$ cat src/rtl/clk_enable_gen_multi.sv
// Multi-channel programmable clock-enable generator.
// Each channel emits a one-cycle enable pulse every div[ch] system clocks.
// Divisors can be reloaded at run time through a single write port.
// No derived clocks: every output is a registered enable on the system clock.
module clk_enable_gen_multi #(
   parameter int unsigned SYS_CLOCK   = 5000000,
   parameter int unsigned DES_CLOCK   = 1000,
   parameter int unsigned N_CH        = 4,
   parameter int unsigned CH_W        = 2,
   parameter int unsigned CNT_W       = 32,
   parameter int unsigned DEFAULT_DIV = SYS_CLOCK / DES_CLOCK
) (
   input  logic              clock,
   input  logic              greset,
   input  logic              run,
   input  logic [N_CH-1:0]   ch_en,
   input  logic              sync_clr,
   input  logic              wr_en,
   input  logic [CH_W-1:0]   wr_ch,
   input  logic [CNT_W-1:0]  wr_div,
   output logic [N_CH-1:0]   enable,
   output logic              all_tick
);

   localparam logic [CNT_W-1:0] DIV_RST = CNT_W'(DEFAULT_DIV);

   logic [CNT_W-1:0] cnt_q [N_CH];
   logic [CNT_W-1:0] cnt_d [N_CH];
   logic [CNT_W-1:0] div_q [N_CH];
   logic [CNT_W-1:0] div_d [N_CH];
   logic [N_CH-1:0]  pulse_d;
   logic [N_CH-1:0]  active;
   logic [N_CH-1:0]  wr_hit;
   logic             wr_valid;
   logic             all_tick_d;

   // Decode the write strobe; a channel index outside the build is dropped.
   always_comb begin
      wr_valid = wr_en && (32'(wr_ch) < N_CH);
      for (int unsigned i = 0; i < N_CH; i++) begin
         wr_hit[i] = wr_valid && (32'(wr_ch) == i);
      end
   end

   // Per-channel next count, divisor and pulse; write beats clear beats counting.
   always_comb begin
      for (int unsigned i = 0; i < N_CH; i++) begin
         div_d[i]   = div_q[i];
         cnt_d[i]   = cnt_q[i];
         pulse_d[i] = 1'b0;
         active[i]  = run && ch_en[i] && (div_q[i] != '0);
         if (wr_hit[i]) begin
            div_d[i] = wr_div;
            cnt_d[i] = '0;
         end else if (sync_clr) begin
            cnt_d[i] = '0;
         end else if (!run) begin
            // Frozen: hold the phase so counting resumes where it stopped.
            cnt_d[i] = cnt_q[i];
         end else if (!active[i]) begin
            cnt_d[i] = '0;
         end else if (cnt_q[i] == div_q[i] - CNT_W'(1)) begin
            cnt_d[i]   = '0;
            pulse_d[i] = 1'b1;
         end else begin
            cnt_d[i] = cnt_q[i] + CNT_W'(1);
         end
      end
   end

   // Phase-alignment marker: every active channel pulses on the same edge.
   always_comb begin
      all_tick_d = (|active) && (&(pulse_d | ~active));
   end

   // State and registered outputs, cleared asynchronously by greset.
   always_ff @(posedge clock or posedge greset) begin
      if (greset) begin
         for (int unsigned i = 0; i < N_CH; i++) begin
            cnt_q[i] <= '0;
            div_q[i] <= DIV_RST;
         end
         enable   <= '0;
         all_tick <= 1'b0;
      end else begin
         for (int unsigned i = 0; i < N_CH; i++) begin
            cnt_q[i] <= cnt_d[i];
            div_q[i] <= div_d[i];
         end
         enable   <= pulse_d;
         all_tick <= all_tick_d;
      end
   end

endmodule

$ cat config.mk
export PLATFORM = asap7
export DESIGN_NAME = clk_enable_gen_multi
export DESIGN_NICKNAME = d
export VERILOG_FILES = /design/src/rtl/clk_enable_gen_multi.sv
export SDC_FILE = /design/constraint.sdc
export NUM_CORES = 1
export LEC_CHECK = 0
export BUFFER_PORTS_ARGS = -buffer_cell BUFx2_ASAP7_75t_R
export CAP_MARGIN = 20
export CORE_AREA = 2.5 2.5 22.6 22.8
export CORNER = TC
export CTS_BUF_LIST = BUFx8_ASAP7_75t_R
export DETAILED_ROUTE_END_ITERATION = 16
export DIE_AREA = 0 0 25.1 25.3
export GPL_ROUTABILITY_DRIVEN = 0
export HOLD_SLACK_MARGIN = 6.0
export PLACE_DENSITY = 0.9
export REMOVE_ABC_BUFFERS = 1
export SLEW_MARGIN = 40
export SYNTH_ARGS = -nofsm -noshare
export SYNTH_HDL_FRONTEND = slang
export SYNTH_SLANG_ARGS = --single-unit
$ cat constraint.sdc
# times in ps, capacitances in fF
create_clock -name clock -period 1700 [get_ports clock]
set_input_delay 170 -clock clock [delete_from_list [all_inputs] [get_ports clock]]
set_output_delay 170 -clock clock [all_outputs]
set_load 0.5 [all_outputs]
; ---- After elaboration in Yosys (flattened, before gate mapping)
; Index checks and enable logic that the tools add are counted.
[word_totals]
reg_bits = 261
in_bits = 43
elab_cells = 91
[op_classes]
add_sub_neg = 8
n_eq_ne = 7
mux = 40
n_bitwise = 2
n_reduce_logical = 24
[ops]
columns = operator, count
row1 = 32-bit two-way mux, 20
row2 = 32-bit by 1-bit adder with 32-bit output (second input constant), 4
row3 = 32-bit equality test, 4
row4 = 32-bit nonzero test, 4
row5 = 32-bit by 1-bit subtractor with 32-bit output (second input constant), 4
row6 = 1-bit two-way mux, 20
row7 = 1-bit logical AND, 13
row8 = 3-bit nonzero test, 4
row9 = 2-bit equality test (second input constant), 2
row10 = 4-bit NOT, 1
row11 = 4-bit bitwise OR, 1
row12 = 4-bit AND reduction, 1
row13 = 4-bit OR reduction, 1
row14 = 2-bit by 1-bit equality test with 1-bit output (second input constant), 1
row15 = 2-bit zero test, 1

; ---- Depth between registers and ports, before layout
; Gate-level depths: netlist of run 1.
[depth]
ltp_word = 10
depth_mapped = 12
ltp_nobuf = 9

; ---- Worst setup path before layout of run 1
; OpenSTA, ideal clock, no wires.
[synth_path]
path_kind = input-to-reg
start = input wr_ch[0]
end = register cnt_q[94] in the netlist's numbering
setup_ps = 18.7
t_arrival_ps = 575.6
required_time_ps = 1681.3
path_slack_ps = 1105.6
stages = 11
path_cell_list = BUFx2 > NAND2x1 > OA21x2 > OR4x1 > BUFx2 > OR3x1 > OR5x1 > OR5x1 > OR3x1 > XOR2x2 > AND2x2
[synth_between]
elab_chain_len = 3
word_cells_on_any_way = 4
[synth_rtl]
columns = element, line
row1 = from (decl), 19  ; input logic [CH_W-1:0] wr_ch,
row2 = 2-bit by 1-bit equality test with 1-bit output (*), 41  ; wr_hit[i] = wr_valid && (32'(wr_ch) == i);
row3 = 1-bit logical AND (*), 41
row4 = 3-bit nonzero test (no line) / 32-bit two-way mux (equally long branches), -
row5 = "to (signal, indexed assignment)", 87  ; cnt_q[i] <= cnt_d[i];
row6 = to (decl), 27  ; logic [CNT_W-1:0] cnt_q [N_CH];
; Every way passes the cells marked *; elsewhere a longest branch is shown, timed or not.
; A chain may end at the register's enable or synchronous reset.

; ---- Final worst setup path of run 1
[layout_path]
start = input run
end = register cnt_q[63] in the netlist's numbering
[layout_between]
elab_chain_len = 6
word_cells_on_any_way = 7
[layout_rtl]
columns = element, line
row1 = from (decl), 15  ; input logic run,
row2 = 1-bit logical AND (2 in series), 51  ; active[i] = run && ch_en[i] && (div_q[i] != '0);
row3 = 32-bit two-way mux, 60  ; end else if (!active[i]) begin
row4 = 32-bit two-way mux, 57  ; end else if (!run) begin
row5 = 32-bit two-way mux, 55  ; end else if (sync_clr) begin
row6 = 32-bit two-way mux, 52  ; if (wr_hit[i]) begin
; Several ways; a longest one is shown, not always the timed one. The select of a mux whose other input is x is not followed.

==> results of run 1 <==
-- layout make-up --
cell class / count / share of cell area
sequential: 261 / 0.374
inverter: 68 / 0.0114
multi-input combinational: 1198 / 0.496
clock inverter: 18 / 0.00402
tie: 261 / 0.0431
timing repair buffer: 69 / 0.0313
tap: 148 / 0.0163
clock buffer: 37 / 0.0244
-- power by group --
group	internal (mW)	total [mW]	switching, mW
logic	0.0573	0.0999	0.0425
clock network	0.0760	0.143	0.0670
registers	0.150	0.176	0.0257
total	0.283	0.418	0.135
-- state kept, by name, indices dropped and copies added (netlist names) --
signal,flops
cnt_q,128
div_q,128
enable,4
all_tick,1
-- cell usage in the layout, fill, tap and decap left out, types with 47 or more instances in the layout --
cell,instances
AND3x1,135
INVx1,71
OR3x1,56
XNOR2x2,121
XOR2x2,104
AND2x2,69
AND4x1,82
TIEHIx1,261
OA21x2,142
DFFASRHQNx1,261
BUFx2,47
NAND2x1,202
-- worst reg2reg max path, stage by stage (launching register included) --
cell and delay (ps):
DFFASRHQNx1 78, OR4x1 47, OR5x1 61, OR5x1 74, OR3x2 56, OR5x1 64, OR3x2 50, OR5x1 57
XOR2x2 38, AND3x2 27
-- worst paths after layout --
check,slack [ps],depth (start not counted),from,endpoint
worst max-delay path,1121,10,run,cnt_q[63]
worst min-delay path,77,2,div_q[100],div_q[100]
worst max register to register,1130,9,cnt_q[36],cnt_q[63]
worst min register to register,77,2,div_q[100],div_q[100]
max in group asynchronous,1396,5,greset,div_q[12]
min in group asynchronous,86,2,greset,div_q[110]
-- cell families (layout without fill, tap and decap cells) --
group,Yosys count,count (layout)
compound gates,273,273
other cells,1,261
simple gates,700,700
flops,261,261
xor+xnor,225,225
buf+inv,130,192
-- metrics by stage --
step	util	area (um2)	power, mW	setup slack [ps]
6_report	0.662	265	0.418	1121
5_1_grt	0.662	265	0.430	1120
4_1_cts	0.657	263	0.416	1130
3_5_place_dp	0.639	256	0.276	1037
3_3_place_gp	0.632	253	0.272	1043
2_1_floorplan	-	245	0.260	507
-- metal layers --
metal	wire (um)	global-route usage	vias to the layer above	part of all wire
M1	-	-	5920	-
M2	1590	0.203	9203	0.32
M3	2570	0.194	1249	0.52
M4	635	0.0194	132	0.13
M5	167	0.0216	6	0.034
M6	1	0	2	0.00020
M7	0	0	-	0
==> results.toml, run 1 <==
[status]
status = "complete, no violations"

[route]
drt-total-wl_mm = 4.96
vias_per_cell = 8.02
drc = 0
dr.pass1.iters = 4
via_count = 16512
wl_per_cell_um = 2.41
drtIter0Drc = 546
postRouteAntennaNets = 0

[final_layout]
ff_latch_area_um2 = 98.9
syn_to_final_growth_pct = 11.4
nFillCells = 1829
fin_cells = 2060
layout-drive-gt1-share = 0.324
layout.nets = 1932
multiInputGateArea_um2 = 131
n_antenna_cell = 0

[sta]
fin_crit_sh = 0.341
fin_crit_ps = 579
slew_headroom = 0.537
setup-tns-final_ps = 0
clock_skew_ps = 6.62
fmax_ghz = 1.73
tightest_slew_ps = 148
setup_violations = 0
rsz0062_at_grt = "no"
maxSlewViolCount = 0
timing_hold_violations_final = 0
timing.hold.ws_ps = 76.5

[clock_network]
cts_tree = "built"
cts_setup_buffers = 0
clk_latency_ps = 88
max-clock-path-buffers = 3
cts_buffers = 30
cts_resized = 0
ctsHoldBuffers = 0
clockRootBuffer = "BUFx8"
cts.clk_slew.worst_paths_ps = 16
cts_num_sinks = 261
cts_htree_levels = 1

[setup_path]
cpMostUsedCell = "OR5x1"
crit_path_start_kind = "input pin"
cp.required_ps = 1768
path_cells = "BUFx2 -> NOR2x1 -> OA21x2 -> OR5x1 -> OR3x2 -> OR5x1 -> OR3x2 -> OR5x1 -> XOR2x2 -> AND3x2"
slowest_delay_ps = 69
cp_slowest_cell = "OR5x1"
worst_setup_path_end_kind = "flop"
cp_max_fo = 10
crit_buf_inv = 1
cp.arrival_ps = 647
worstSetupPathType = "input pin to flop"
crit_family = "simple AND/OR/NAND/NOR gates"

[min_path]
hold_path_class = "flop to flop"

[synthesis]
yosys.area_share.simple = 0.276
synth_area_per_cell_um2 = 0.150
synth_seq_area_share = 0.416
ys_ff_latch = 261
netlist.area_leader.share = 0.416
syn_area_um2 = 238
syn_inst = 1590
synth.area.top_cells = "DFFASRHQNx1 (42%), XNOR2x2 (8.2%), NAND2x1 (7.4%)"
synth_ff_type = "DFFASRHQNx1"
synth_adder_area_share = 0
synth-async-reset-ratio = 1.00
synth_comb_area_leader = "simple AND/OR/NAND/NOR gates"
yosys_warnings = 1
synth.distinct_cells = 35
synth_compound_area_frac = 0.124
synth_top_cell_by_area = "DFFASRHQNx1"
yosysMostFrequentCell = "DFFASRHQNx1"
synth_xor_xnor_area_share = 0.152
synthTopCellsByCount = "DFFASRHQNx1 (261), NAND2x1 (202), OA21x2 (142)"

[power]
p_per_area_nw_per_um2 = 1580
vdd_drop_max_uv = 747
p_leak_nw = 188

[floorplanning]
die_area_um2 = 635
start_util = 0.594
rows = 74
die_h_um = 25.3
top_level_ports = 48
coreArea_um2 = 400
die_w_um = 25.1

[placement]
dp_hpwl_mm = 3.71
dp.cells = 1999
io_buffers = 47

[global_routing]
grt_pass1_wl_mm = 7.66
grt_max_degree = 74
grt_pass1_vias = 14565
overflow = 0
grt.total_usage = 0.0906

[job]
cap_violations = 0
No activity file was read; power rests on OpenSTA's default activity.
==> inputs of run 2 (changes only) <==
- CORE_AREA: 2.5 2.5 22.6 22.8 -> 2.5 2.5 22.9 23.1
- DIE_AREA: 0 0 25.1 25.3 -> 0 0 25.4 25.6
- PLACE_DENSITY: 0.9 -> 0.91
- clock period: 1700 -> 505 ps (I/O delays scaled with it)
==> results.toml, run 2 (synthesis results as in run 1) <==
[setup_path]
rr_startpoint = "cnt_q[37]"
r2r-end = "cnt_q[61]"
crit_path_start_kind = "flop"
path_cells = "OR4x1 -> OR5x1 -> OR5x1 -> OR3x2 -> OR5x1 -> OR3x2 -> BUFx3 -> OR3x1 -> XOR2x2 -> AND3x1"
cp_max_fo = 5
cp.required_ps = 568
slowest_delay_ps = 60
worst_setup_path_end_kind = "flop"
cp.arrival_ps = 557
worstSetupPathType = "flop to flop"
cp_slowest_cell = "DFFASRHQNx1"
r2r_cells = 10
r2r_slack_ps = 11
cpMostUsedCell = "OR5x1"

[floorplanning]
start_util = 0.577
die_h_um = 25.6
top_level_ports = 48
coreArea_um2 = 412
die_w_um = 25.4
die_area_um2 = 650
rows = 75

[final_layout]
post-route-cell-area_um2 = 272
multiInputGateArea_um2 = 131
syn_to_final_growth_pct = 14.2
final_cell_mix = "DFFASRHQNx1 (261), TIEHIx1 (261), NAND2x1 (202), OA21x2 (142), AND3x1 (134)"
n_antenna_cell = 0
fin_util = 0.659
ff_latch_area_um2 = 98.9
layout.nets = 2021
nFillCells = 1815
layout-drive-gt1-share = 0.354
largestRegisters = "cnt_q (128), div_q (128), enable (4)"

[clock_network]
cts.clk_slew.worst_paths_ps = 16
clockRootBuffer = "BUFx8"
cts_buffers = 34
clk_latency_ps = 83
cts_num_sinks = 261
cts_tree = "built"
cts_setup_buffers = 0
cts_htree_levels = 2
max-clock-path-buffers = 3

[min_path]
hold_path_class = "input pin to flop"
min_from = "wr_div[15]"
whs_path_depth = 2
hold_end = "div_q[79]"

[sta]
setup_violations = 0
clock_skew_ps = 5.18
timing.hold.ws_ps = 8.66
fin_crit_ps = 494
setup_ws_ps = 11.4
maxSlewViolCount = 0
tightest_slew_ps = 204
timing_hold_violations_final = 0
rsz0062_at_grt = "no"
fin_crit_sh = 0.977
fmax_ghz = 2.03
slew_headroom = 0.363

[route]
via_count = 17080
drc = 0
drtIter0Drc = 528
vias_per_cell = 7.94
drt-total-wl_mm = 5.35
dr.pass1.iters = 4
postRouteAntennaNets = 0
wl_per_cell_um = 2.49

[global_routing]
grt_pass1_wl_mm = 8.21
grt_max_degree = 71
grt.total_usage = 0.0967
grt_pass1_vias = 15644
overflow = 0

[placement]
dp_hpwl_mm = 3.96
dpl_cell_area_um2 = 259
preCtsSetupSlack_ps = 16.4
io_buffers = 47

[power]
p_per_area_nw_per_um2 = 5470
vdd_drop_max_uv = 2610
p_leak_nw = 197
p_total_mw = 1.49

[job]
cap_violations = 0

[status]
status = "complete, no violations"
## run 2: changes by cell type in the layout (fill, tap and decap cells not counted), sizes merged
cell  previous run  this run
INV             86        85
BUF            106       197
## run 2: worst max-delay path by stage
stage / from / endpoint / slack, ps / cells after the start
2_1_floorplan: greset / div_q[103] / -569 / 1
3_3_place_gp: cnt_q[37] / cnt_q[61] / 21 / 10
3_5_place_dp: cnt_q[37] / cnt_q[61] / 16 / 10
4_1_cts: cnt_q[37] / cnt_q[61] / 14 / 10
5_1_grt: cnt_q[36] / cnt_q[61] / 5 / 10
6_report: cnt_q[37] / cnt_q[61] / 11 / 10
## run 2: layout make-up
type | count | share of cell area
multi-input combinational | 1198 | 0.484
sequential | 261 | 0.364
timing repair buffer | 154 | 0.0511
tie | 261 | 0.0420
clock buffer | 43 | 0.0277
tap | 150 | 0.0161
inverter | 68 | 0.0111
clock inverter | 17 | 0.00408
## run 2: layer usage
layer | routed length (um) | track usage | part of all wire | vias up
M4 | 751 | 0.0235 | 0.14 | 164
M6 | 5 | 0 | 0.00093 | 0
M7 | 0 | 0 | 0 | -
M2 | 1570 | 0.208 | 0.29 | 9449
M3 | 2800 | 0.208 | 0.52 | 1362
M1 | - | - | - | 6099
M5 | 223 | 0.0293 | 0.042 | 6
## run 2: critical path, delay by kind of cell, from the launching register on
kind          cells  cell delay (ps)
simple gates      8              351
xor+xnor          1               36
flops             1               60
buf+inv           1               24
## run 2: power by group
part	switching [mW]	internal, mW
Sequential	0.0732	0.505
Clock	0.237	0.298
Combinational	0.166	0.206
## run 2: metrics by stage
step                      std cells  setup TNS, ps
after detailed placement       2054              0
after global placement         2052              0
final                          2152              0
after global routing           2152              0
after CTS                      2145              0
after floorplan                1788         -83731
## run 2: repair_timing
action | in CTS | in global routing
endpoints found under the setup margin | 0 | 3
gates resized for setup | 0 | 1
hold buffers | 31 | 3
endpoints found under the hold margin | 138 | 10
